--- config.mk ---
export PLATFORM = ihp-sg13g2
export DESIGN_NAME = cpu_sequencer
export DESIGN_NICKNAME = d
export VERILOG_FILES = /design/src/rtl/cpu_pkg.sv /design/src/rtl/onehot_dec.sv /design/src/rtl/cpu_sequencer.sv
export SDC_FILE = /design/constraint.sdc
export NUM_CORES = 1
export LEC_CHECK = 0
export BUFFER_PORTS_ARGS = -buffer_cell sg13g2_buf_2
export CORE_MARGIN = 24
export CORE_UTILIZATION = 30
export CTS_BUF_LIST = sg13g2_buf_16
export DETAILED_ROUTE_END_ITERATION = 10
export PLACE_DENSITY_LB_ADDON = 0.05
export SLEW_MARGIN = 20
export SYNTH_ARGS = -nofsm -noshare
export SYNTH_HDL_FRONTEND = slang
export SYNTH_HIERARCHICAL = 1
export SYNTH_SLANG_ARGS = --single-unit
--- constraint.sdc ---
create_clock -name clk -period 1.9 [get_ports clk]
set_input_delay 0.095 -clock clk [delete_from_list [all_inputs] [get_ports clk]]
set_output_delay 0.095 -clock clk [all_outputs]
set_load 0.02 [all_outputs]
--- src/rtl/cpu_pkg.sv ---
// Shared opcode, FSM state and ALU code definitions
// for the cpu_sequencer control unit.
package cpu_pkg;

  localparam int unsigned OP_LOAD = 0;
  localparam int unsigned OP_MOVE = 1;
  localparam int unsigned OP_ADD  = 2;
  localparam int unsigned OP_XOR  = 3;
  localparam int unsigned OP_SUB  = 4;
  localparam int unsigned OP_AND  = 5;

  typedef enum logic [2:0] {
    S_IDLE = 3'd0,
    S_LOAD = 3'd1,
    S_MOVE = 3'd2,
    S_ALU1 = 3'd3,
    S_ALU2 = 3'd4,
    S_ALU3 = 3'd5,
    S_ILL  = 3'd6
  } state_e;

  typedef enum logic [1:0] {
    ALU_ADD = 2'b00,
    ALU_SUB = 2'b01,
    ALU_XOR = 2'b10,
    ALU_AND = 2'b11
  } alu_op_e;

  function automatic logic is_alu(
    input int unsigned op
  );
    return (op >= OP_ADD) && (op <= OP_AND);
  endfunction

  function automatic state_e issue_state(
    input int unsigned op,
    input logic        alu_en
  );
    if (op == OP_LOAD) return S_LOAD;
    if (op == OP_MOVE) return S_MOVE;
    if (alu_en && is_alu(op)) return S_ALU1;
    return S_ILL;
  endfunction

  function automatic alu_op_e alu_code(
    input int unsigned op
  );
    case (op)
      OP_SUB:  return ALU_SUB;
      OP_XOR:  return ALU_XOR;
      OP_AND:  return ALU_AND;
      default: return ALU_ADD;
    endcase
  endfunction

endpackage

--- src/rtl/onehot_dec.sv ---
// Index to one-hot decoder with enable;
// all-zero output while disabled.
module onehot_dec #(
  parameter int ARG_SIZE = 3
) (
  input  logic [ARG_SIZE-1:0]      idx_i,
  input  logic                     en_i,
  output logic [2**ARG_SIZE-1:0]   onehot_o
);

  always_comb begin
    onehot_o = '0;
    if (en_i) onehot_o[idx_i] = 1'b1;
  end

endmodule

--- src/rtl/cpu_sequencer.sv ---
// Multi-cycle register-transfer sequencer: latches one
// instruction and steps the bus/ALU enables for it.
module cpu_sequencer
  import cpu_pkg::*;
#(
  parameter int OP_SIZE  = 4,
  parameter int ARG_SIZE = 3,
  parameter int ALU_EN   = 1
) (
  input  logic                            clk,
  input  logic                            rst,
  input  logic [OP_SIZE+2*ARG_SIZE-1:0]   instr,
  input  logic                            instr_valid,
  output logic                            instr_ready,
  output logic [2**ARG_SIZE-1:0]          reg_en,
  output logic [2**ARG_SIZE-1:0]          reg_tri,
  output logic                            ext_tri,
  output logic                            alu_tri,
  output logic                            alu_a_en,
  output logic                            alu_g_en,
  output logic [1:0]                      alu_op,
  output logic                            done,
  output logic                            pc_written,
  output logic                            illegal
);

  localparam int NREG = 2**ARG_SIZE;
  localparam int IW   = OP_SIZE + 2*ARG_SIZE;
  localparam logic [ARG_SIZE-1:0] PC_IDX =
    ARG_SIZE'(NREG-1);

  state_e              state_q, state_d;
  logic [IW-1:0]       instr_q, instr_d;
  logic                accept;
  logic [OP_SIZE-1:0]  op_in, op_q;
  logic [ARG_SIZE-1:0] x_q, y_q;
  logic [NREG-1:0]     x_oh, y_oh;

  logic st_load, st_move, st_ill;
  logic st_alu1, st_alu2, st_alu3;
  logic retire;

  assign op_in = instr[IW-1 -: OP_SIZE];
  assign op_q  = instr_q[IW-1 -: OP_SIZE];
  assign x_q   = instr_q[2*ARG_SIZE-1 -: ARG_SIZE];
  assign y_q   = instr_q[ARG_SIZE-1:0];

  // Ready is the only output that looks at rst directly.
  assign instr_ready = rst
                     & (state_q != S_ALU1)
                     & (state_q != S_ALU2);
  assign accept = instr_valid & instr_ready;

  always_comb begin
    state_d = S_IDLE;
    instr_d = instr_q;
    if (accept) begin
      instr_d = instr;
      state_d = issue_state(32'(op_in), ALU_EN != 0);
    end else if (state_q == S_ALU1) begin
      state_d = S_ALU2;
    end else if (state_q == S_ALU2) begin
      state_d = S_ALU3;
    end
  end

  always_ff @(posedge clk or negedge rst) begin
    if (!rst) begin
      state_q <= S_IDLE;
      instr_q <= '0;
    end else begin
      state_q <= state_d;
      instr_q <= instr_d;
    end
  end

  assign st_load = (state_q == S_LOAD);
  assign st_move = (state_q == S_MOVE);
  assign st_alu1 = (state_q == S_ALU1);
  assign st_alu2 = (state_q == S_ALU2);
  assign st_alu3 = (state_q == S_ALU3);
  assign st_ill  = (state_q == S_ILL);
  assign retire  = st_load | st_move | st_alu3;

  onehot_dec #(
    .ARG_SIZE (ARG_SIZE)
  ) u_dec_x (
    .idx_i    (x_q),
    .en_i     (retire | st_alu1),
    .onehot_o (x_oh)
  );

  onehot_dec #(
    .ARG_SIZE (ARG_SIZE)
  ) u_dec_y (
    .idx_i    (y_q),
    .en_i     (st_move | st_alu2),
    .onehot_o (y_oh)
  );

  always_comb begin
    reg_en   = '0;
    reg_tri  = '0;
    ext_tri  = 1'b0;
    alu_tri  = 1'b0;
    alu_a_en = 1'b0;
    alu_g_en = 1'b0;
    alu_op   = ALU_ADD;
    illegal  = 1'b0;
    unique case (1'b1)
      st_load: begin
        reg_en  = x_oh;
        ext_tri = 1'b1;
      end
      st_move: begin
        reg_en  = x_oh;
        reg_tri = y_oh;
      end
      st_alu1: begin
        reg_tri  = x_oh;
        alu_a_en = 1'b1;
      end
      st_alu2: begin
        reg_tri  = y_oh;
        alu_g_en = 1'b1;
        alu_op   = alu_code(32'(op_q));
      end
      st_alu3: begin
        alu_tri = 1'b1;
        reg_en  = x_oh;
      end
      st_ill:  illegal = 1'b1;
      default: ;
    endcase
    done       = retire & (x_q != PC_IDX);
    pc_written = retire & (x_q == PC_IDX);
  end

endmodule

==> run_results.csv, run 1 <==
group,metric,value,unit
synthesis,synthTopCellsByCount,"nor2_1 (32), dfrbpq_1 (13), inv_1 (12), a21o_1 (11)",
floorplanning,fp.coreArea,5516,µm²
detailed_routing,first_iter_violations,47,
flow_run,drv_cap,0,
detailed_routing,vias,869,
synthesis,synth_area,1784,µm²
critical_path,crit_arrival,1.43,ns
sta,post-route-period-util,0.8009,
clock_tree,cts_buffer_depth,2,
finish,n_fill_cell,370,
clock_tree,clk_pin_slew,0.02,ns
detailed_routing,avgRoutedWirePerCell,23.54,µm
sta,drv_fanout,0,
floorplanning,dieArea,15650,µm²
finish,finalNetCount,181,
critical_path,path_buf_inv,3,
sta,maxSlewViolCount,0,
placement,pre_cts_ws,0.4909,ns
critical_path,path_max_fanout,7,
clock_tree,postCtsSetupRepairBufs,0,
global_routing,grt_max_degree,9,
finish,post-route-util,0.4003,
sta,skew,0.0005091,ns
placement,dp_hpwl,3.455,mm
clock_tree,cts_resized,0,
synthesis,synth_top_flop_cell,"dfrbpq_1",
detailed_routing,drt-total-wl,3.931,mm
detailed_routing,drc,0,
hold_path,hold_class,"primary input to flop",
floorplanning,start_util,0.3234,
sta,setup_viol,0,
synthesis,muxShareOfSynthArea,0.1048,
synthesis,ys_seq_area_frac,0.3571,
clock_tree,numCtsBuffers,3,
synthesis,synth.avg_cell_area,14.62,µm²
floorplanning,ioPinCount,39,
global_routing,grt_pass1_vias,920,
detailed_routing,dr.pass1.iters,4,
synthesis,synth_cell_types,26,
placement,gp_congestion,0.5079,
global_routing,gr-total-overflow,0,
detailed_routing,final_antenna_net_count,0,
critical_path,slowest_stage,"dfrbpq_1",
clock_tree,cts_sinks,13,
clock_tree,h-tree-depth,1,
power,p_leak,215.4,nW
sta,rsz0062_at_grt,"false",
power,power.density,627.1,nW/µm²
critical_path,crit_required,1.80,ns
critical_path,worst_path_dominant_cell_family,"simple AND/OR/NAND/NOR gates",
floorplanning,n_tap_cell,0,
finish,multi_input_area,961.6,µm²
synthesis,synth_compound_area_frac,0.1099,
synthesis,synthMostInstantiatedCell,"nor2_1",
finish,layout.cells.non_filler,167,
global_routing,track_usage,0.03469,
synthesis,synth.area.top_cells,"dfrbpq_1 (36%), nor2_1 (13%), a21o_1 (7.8%)",
sta,finalWorstSetupSlack,0.3783,ns
detailed_routing,via_per_inst,5.204,
synthesis,yosysWarnings,5,
finish,drive_gt1_frac,0.3114,
finish,antenna_cells,0,
sta,relSlewSlack,0.8821,
critical_path,slowest_delay,0.19,ns
global_routing,grt_pass1_wl,5.940,mm
critical_path,crit_chain,"buf_1 > nor2b_1 > a21oi_1 > nand2_1 > nand2_2 > nor3_1 > inv_1 > nor2_1 > a21o_1 > buf_2",
floorplanning,core.rowCount,19,
floorplanning,dieHeight,125.1,µm
synthesis,ys_ff_latch,13,
clock_tree,cts_tree,"built",
synthesis,yosysTopAreaCell,"dfrbpq_1",
critical_path,crit_type,"flop to output pin",
synthesis,syn_nets,135,
run_status,outcome,"completed",
synthesis,synthDominantCellAreaShare,0.3571,
placement,io_buffers,38,
global_routing,antenna_found_initial,0,
sta,fmax,657.2,MHz
critical_path,endpoint_kind,"output pin",
critical_path,start_kind,"flop",
sta,tns,0,ns
clock_tree,clock_latency,0.12,ns
synthesis,syn_inst,122,
clock_tree,cts_hold_buf,0,
sta,worst_pin_slew,0.2957,ns
synthesis,synth-xor-area-share,0.008138,
sta,hold_viol_final,0,
floorplanning,die_w,125.1,µm
placement,place_inst,163,
sta,hold_ws,0.1624,ns
finish,seqCellArea,636.9,µm²
synthesis,yosys.area_share.simple,0.3164,
sta,min_period,1.522,ns
clock_tree,root_buffer,"buf_16",
power,ir_drop,3.156,mV
finish,area_growth,23.80,%
synthesis,synth_comb_area_leader,"simple AND/OR/NAND/NOR gates",
routing by layer:
layer	routed length [µm]	share of wire	track usage	vias up
Metal5	0	0	0	-
Metal4	55	0.014	0	0
Metal3	1688	0.43	0.05609	12
Metal2	2187	0.56	0.08604	362
Metal1	-	-	-	495
worst reg2reg max path, stage by stage, from the launching register on:
cell      delay, ns
dfrbpq_1       0.19
buf_1          0.17
nor2b_2        0.06
a221oi_1       0.29
buf_1          0.27
mux2_2         0.23
layout by cell type (no fill, tap or decap):
cell,Yosys,final
a21oi_1,2,2
dfrbpq_1,13,13
a21oi_2,1,1
buf_2,0,38
inv_1,12,13
nand3b_1,1,1
buf_16,2,3
mux2_2,3,3
nor2b_2,1,1
xor2_1,1,1
nand3_1,1,1
nor4_1,3,3
a21o_1,11,11
o21ai_1,1,1
nand2b_1,7,7
nor3_1,2,2
and2_1,2,2
mux2_1,7,7
nor3_2,2,2
a221oi_1,1,1
buf_1,2,8
nand2_1,5,5
nand2b_2,2,2
nor2_1,32,32
nor2b_1,5,5
nand2_2,2,2
cells by family (layout without fill, tap and decap cells):
logic type,after synthesis,after routing
muxes,10,10
AOI/OAI and AO/OA,16,16
buffers and inverters,17,62
and+or+nand+nor,65,65
DFF,13,13
xor gates and xnor gates,1,1
power breakdown:
part	switching, mW	internal, mW	total [mW]
combinational	0.247	0.223	0.471
sequential	0.0806	0.525	0.606
clock	0.0768	0.231	0.308
per-stage QoR:
step	total power, mW	cell area [µm²]
after floorplan	0.9923	1784
after global placement	1.091	2067
after detailed placement	1.090	2067
after CTS	1.406	2208
after global routing	1.474	2208
final	1.385	2208
final cells by class:
type                       count  share of cell area
multi-input combinational     92              0.4355
inverter                      12             0.02958
clock inverter                 1            0.002465
clock buffer                   3             0.06163
sequential                    13              0.2884
timing repair buffer          46              0.1824
path summary, 6_finish.rpt:
path                            startpoint    endpoint  slack (ns)  depth (start not counted)
worst max-delay path            state_q[0]  reg_tri[1]        0.38                         10
worst min-delay path              instr[1]  instr_q[1]        0.16                          2
worst max register to register  state_q[0]  instr_q[8]        0.57                          5
worst min register to register  instr_q[6]  instr_q[6]        0.32                          1
max in group asynchronous              rst  instr_q[3]        1.32                          3
min in group asynchronous              rst  instr_q[9]        0.21                          1
registers in the layout (all words and copies together), names as in the netlist:
name     count
instr_q     10
state_q      3
Power figures use the tool's default switching activity.
==> inputs of run 2 (changes only) <==
- clock period: 1.9 -> 1.4 ns (I/O delays scaled with it)
==> run 2 against run 1 <==
Via count rose by 1.7%. Power rose by 38%. Hold slack got worse by 0.031 ns. Largest cell class unchanged. Design area rose by 0.90%. Register-to-register slack got worse by 0.31 ns. Highest routed layer unchanged. Sequential share of layout area fell by 0.26 points. Critical path depth fell by 1.
==> run_results.csv, run 2 (synthesis results as in run 1) <==
group,metric,value,unit
run_status,outcome,"completed",
clock_tree,cts_buffer_depth,2,
critical_path,r2r-start,"state_q[0]",
floorplanning,n_tap_cell,0,
finish,largest_reg_flops,10,
finish,final_cell_mix,"buf_2 (38), nor2_1 (32), inv_1 (13), dfrbpq_1 (13), a21o_1 (11)",
sta,post-route-period-util,0.9188,
clock_tree,clock_latency,0.12,ns
floorplanning,fp.coreArea,5516,µm²
finish,final_common_cell,"buf_2",
clock_tree,cts_tree,"built",
detailed_routing,avgRoutedWirePerCell,24.38,µm
detailed_routing,wl_metal4,17,µm
detailed_routing,wl_metal3,1.673,mm
clock_tree,numCtsBuffers,3,
sta,fmax,777.4,MHz
finish,area_growth,24.92,%
power,ir_drop,5.012,mV
global_routing,antenna_found_initial,0,
global_routing,gr-total-overflow,0,
detailed_routing,drt-metal2-wl,2.381,mm
global_routing,grt_max_degree,9,
placement,place_area,2067,µm²
sta,maxSlewViolCount,0,
detailed_routing,final_antenna_net_count,0,
clock_tree,cts_sinks,13,
critical_path,crit_required,1.33,ns
flow_run,drv_cap,0,
clock_tree,clk_pin_slew,0.02,ns
hold_path,hold_class,"primary input to async pin",
detailed_routing,first_iter_violations,41,
critical_path,path_buf_inv,3,
sta,skew,0.0005381,ns
placement,gp_congestion,0.4973,
sta,setup_viol,0,
critical_path,start_kind,"flop",
detailed_routing,dr.pass1.iters,4,
critical_path,crit_type,"flop to output pin",
critical_path,crit_arrival,1.22,ns
power,p_comb_frac,0.344,
power,power.density,857.1,nW/µm²
finish,antenna_cells,0,
critical_path,path_max_fanout,6,
critical_path,endpoint_kind,"output pin",
sta,hold_viol_final,0,
sta,tns,0,ns
critical_path,worst_path_dominant_cell_family,"simple AND/OR/NAND/NOR gates",
critical_path,r2r_end,"instr_q[7]",
floorplanning,dieArea,15650,µm²
clock_tree,root_buffer,"buf_16",
finish,largest_register,"instr_q",
sta,worst_pin_slew,0.2155,ns
finish,post-route-util,0.4039,
power,swShare,0.2958,
power,p_leak,216.7,nW
critical_path,slowest_delay,0.22,ns
sta,drv_fanout,0,
global_routing,track_usage,0.03521,
critical_path,rr_worst_depth,5,
floorplanning,ioPinCount,39,
detailed_routing,drc,0,
finish,drive_gt1_frac,0.3353,
critical_path,crit_chain,"buf_4 > nand3b_1 > nand2_1 > nand2_2 > nor3_1 > inv_1 > nor2_1 > a21o_1 > buf_2",
placement,pre_cts_ws,0.1781,ns
placement,io_buffers,38,
power,seqPwrFrac,0.436,
placement,dp_hpwl,3.503,mm
floorplanning,start_util,0.3234,
floorplanning,dieHeight,125.1,µm
sta,relSlewSlack,0.9140,
floorplanning,die_w,125.1,µm
detailed_routing,routed.top_layer,"Metal4",
power,power_frac_clock,0.219,
global_routing,grt_pass1_vias,926,
sta,finalWorstSetupSlack,0.1136,ns
power,internal-power,1.345,mW
critical_path,rrSetupSlack,0.26,ns
finish,top_regs,"instr_q x10, state_q x3",
finish,stdcell_area,2228,µm²
detailed_routing,vias,884,
sta,min_period,1.286,ns
detailed_routing,drt-total-wl,4.072,mm
sta,hold_ws,0.1316,ns
detailed_routing,via_per_inst,5.293,
finish,finalNetCount,181,
clock_tree,cts_hold_buf,0,
critical_path,slowest_stage,"dfrbpq_1",
clock_tree,h-tree-depth,1,
global_routing,grt_pass1_wl,6.098,mm
power,p_switching,0.5650,mW
floorplanning,core.rowCount,19,
==> run 2: changes by cell type in the layout (fill, tap and decap cells not counted) <==
| cell | delta |
|---|---|
| a21oi_2 | +1 |
| nor2b_1 | -2 |
| nor2b_2 | +2 |
| buf_1 | -1 |
| a21oi_1 | -1 |
| buf_4 | +1 |
==> run 2: routing by layer <==
metal / GRT usage / up-vias
Metal5: 0 / -
Metal4: 0 / 0
Metal3: 0.05699 / 7
Metal2: 0.08723 / 381
Metal1: - / 496
==> run 2: area by class of cell <==
cell class                      count  area (µm²)
Clock buffer                        3       136.1
Inverter                           12       65.32
Clock inverter                      1       5.443
Fill cell                         360        3288
Timing Repair Buffer               46       410.1
Sequential cell                    13       636.9
Multi-Input combinational cell     92       974.3
==> run 2: repair_timing <==
item,CTS,global route
gates resized for setup,0,5
setup endpoints to repair,0,8
setup buffers,0,0
==> run 2: power by group through the flow <==
stage                     combinational (mW)  sequential [mW]  clock (mW)
after floorplan                        0.545            0.802           0
after global placement                 0.652            0.832           0
after detailed placement               0.648            0.836           0
after CTS                              0.651            0.833       0.428
after global routing                   0.723            0.857       0.444
final                                  0.658            0.834       0.418
==> run 2: how the worst max path moves through the flow <==
stage,from,endpoint,slack [ns],cells past startpoint
floorplan,state_q[0],reg_tri[1],0.26,10
global placement,state_q[0],reg_tri[0],0.17,10
detailed placement,state_q[0],reg_tri[4],0.18,10
CTS,state_q[0],reg_tri[6],0.04,10
global route,state_q[0],reg_tri[2],-0.005,9
finish,state_q[0],reg_tri[1],0.11,9
==> run 2: stage by stage <==
step	total power [mW]	instances
after floorplan	1.347	122
after global placement	1.484	163
after detailed placement	1.484	163
after CTS	1.912	167
after global routing	2.024	167
final	1.910	167
==> run 2: worst register-to-register path, stage by stage (launching register included) <==
cell	delay, ns
dfrbpq_1	0.22
buf_4	0.13
nor2b_2	0.04
a221oi_1	0.17
buf_1	0.24
mux2_2	0.23
==> inputs of run 3 (changes only) <==
- CORE_MARGIN: 24 -> 20
- REMOVE_ABC_BUFFERS: unset -> 1
==> run 3 against run 2 <==
First-iteration DRC count decreased by 68%. Routed wire length shrank 5.1%. Global-route usage up 0.51 points. Power is 0.73% lower. Clock power about the same. Clock-buffer cell count is the same. Largest cell class unchanged.
==> run_results.csv, run 3 (synthesis results as in run 1) <==
group,metric,value,unit
detailed_routing,via_per_inst,5.359,
critical_path,path_buf_inv,2,
critical_path,path_max_fanout,7,
finish,final_common_cell,"buf_2",
critical_path,crit_required,1.33,ns
critical_path,crit_type,"flop to output pin",
hold_path,hold_end,"instr_q[3]",
detailed_routing,drc,0,
placement,gp_congestion,0.5017,
detailed_routing,wl_metal4,23,µm
global_routing,track_usage,0.04033,
sta,hold_viol_final,0,
sta,rsz0062_at_grt,"false",
sta,finalWorstSetupSlack,0.1536,ns
finish,largest_reg_flops,10,
clock_tree,cts_tree,"built",
run_status,outcome,"completed",
clock_tree,cts_sinks,13,
placement,pre_cts_ws,0.2241,ns
sta,maxSlewViolCount,0,
power,swShare,0.2943,
detailed_routing,vias,895,
finish,drive_gt1_frac,0.3353,
floorplanning,n_tap_cell,0,
critical_path,r2r-start,"state_q[2]",
critical_path,rr_worst_depth,4,
clock_tree,cts_buffer_depth,2,
detailed_routing,wl_metal3,1.681,mm
flow_run,drv_cap,0,
clock_tree,clock_latency,0.12,ns
sta,relSlewSlack,0.8875,
placement,dp_hpwl,3.282,mm
power,power.density,853.0,nW/µm²
power,ir_drop,10.09,mV
global_routing,antenna_found_initial,0,
critical_path,r2r_end,"instr_q[7]",
detailed_routing,drt-metal2-wl,2.158,mm
clock_tree,h-tree-depth,1,
hold_path,worstHoldPathCells,2,
placement,io_buffers,38,
floorplanning,fp.coreArea,5516,µm²
power,power_frac_clock,0.222,
power,p_total,1.896,mW
global_routing,gr-total-overflow,0,
sta,tns,0,ns
power,p_leak,215.3,nW
finish,post-route-util,0.4030,
finish,largest_register,"instr_q",
detailed_routing,final_antenna_net_count,0,
sta,setup_viol,0,
global_routing,grt_pass1_wl,6.184,mm
detailed_routing,avgRoutedWirePerCell,23.14,µm
hold_path,hold_path.startpoint,"instr[3]",
critical_path,rrSetupSlack,0.25,ns
critical_path,worst_path_dominant_cell_family,"simple AND/OR/NAND/NOR gates",
hold_path,hold_class,"primary input to flop",
clock_tree,numCtsBuffers,3,
floorplanning,core.rowCount,19,
global_routing,grt_pass1_vias,981,
floorplanning,dieHeight,117.1,µm
finish,finalNetCount,181,
clock_tree,cts_hold_buf,0,
global_routing,grt_max_degree,9,
finish,area_growth,24.62,%
sta,post-route-period-util,0.8903,
power,p_switching,0.5580,mW
clock_tree,clk_pin_slew,0.02,ns
sta,hold_ws,0.1371,ns
finish,top_regs,"instr_q x10, state_q x3",
sta,fmax,802.3,MHz
sta,worst_pin_slew,0.2822,ns
power,seqPwrFrac,0.442,
power,internal-power,1.338,mW
critical_path,start_kind,"flop",
finish,antenna_cells,0,
sta,min_period,1.246,ns
critical_path,slowest_stage,"dfrbpq_1",
sta,skew,0.001100,ns
finish,final_cell_mix,"buf_2 (39), nor2_1 (32), inv_1 (13), dfrbpq_1 (13), a21o_1 (11)",
power,p_comb_frac,0.336,
sta,drv_fanout,0,
clock_tree,root_buffer,"buf_16",
detailed_routing,drt-total-wl,3.864,mm
critical_path,crit_chain,"nor2b_2 > a21oi_2 > nand2_1 > nand2_2 > nor3_1 > inv_1 > nor2_1 > a21o_1 > buf_2",
clock_tree,postCtsSetupRepairBufs,0,
detailed_routing,dr.pass1.iters,3,
floorplanning,dieArea,13710,µm²
critical_path,endpoint_kind,"output pin",
floorplanning,ioPinCount,39,
floorplanning,start_util,0.3234,
floorplanning,die_w,117.1,µm
detailed_routing,first_iter_violations,13,
critical_path,slowest_delay,0.24,ns
critical_path,crit_arrival,1.18,ns
run 3: cell types whose count changed in the layout (fill, tap and decap cells not counted):
cell,previous run,this run
buf_4,1,0
buf_2,38,39
run 3: worst max-delay path by stage:
| stage | slack (ns) | endpoint | depth (start not counted) | startpoint |
|---|---|---|---|---|
| after detailed placement | 0.22 | reg_tri[1] | 9 | state_q[1] |
| final | 0.15 | reg_tri[1] | 9 | state_q[1] |
| after global placement | 0.25 | reg_tri[0] | 9 | state_q[1] |
| after CTS | 0.08 | reg_tri[0] | 9 | state_q[1] |
| after floorplan | 0.03 | instr_q[0] | 3 | state_q[0] |
| after global routing | 0.04 | reg_tri[6] | 9 | state_q[1] |
run 3: final cells by class:
cell class | count | area [µm²]
Clock inverter | 1 | 5.443
Clock buffer | 3 | 136.1
Multi-Input combinational cell | 92 | 974.3
Fill cell | 374 | 3293
Sequential cell | 13 | 636.9
Timing Repair Buffer | 46 | 404.6
Inverter | 12 | 65.32
run 3: routing by layer:
metal	global-route usage	vias up	part of all wire
Metal4	0	0	0.0060
Metal3	0.06442	4	0.44
Metal1	-	492	-
Metal2	0.1015	399	0.56
Metal5	0	-	0
run 3: power groups by stage:
stage / Sequential (mW) / Clock, mW / Combinational (mW)
after global routing: 0.858 / 0.443 / 0.707
after global placement: 0.840 / 0 / 0.640
after floorplan: 0.810 / 0 / 0.455
final: 0.838 / 0.421 / 0.637
after detailed placement: 0.841 / 0 / 0.637
after CTS: 0.837 / 0.430 / 0.641
run 3: repair_timing:
action                                  4_1_cts  5_1_grt
endpoints found under the setup margin        0        3
gates resized for setup                       0        3
hold endpoints to repair                      0        0
run 3: through the flow:
stage	instances	area [µm²]
2_1_floorplan	117	1664
3_3_place_gp	163	2068
3_5_place_dp	163	2068
4_1_cts	167	2210
5_1_grt	167	2223
6_report	167	2223
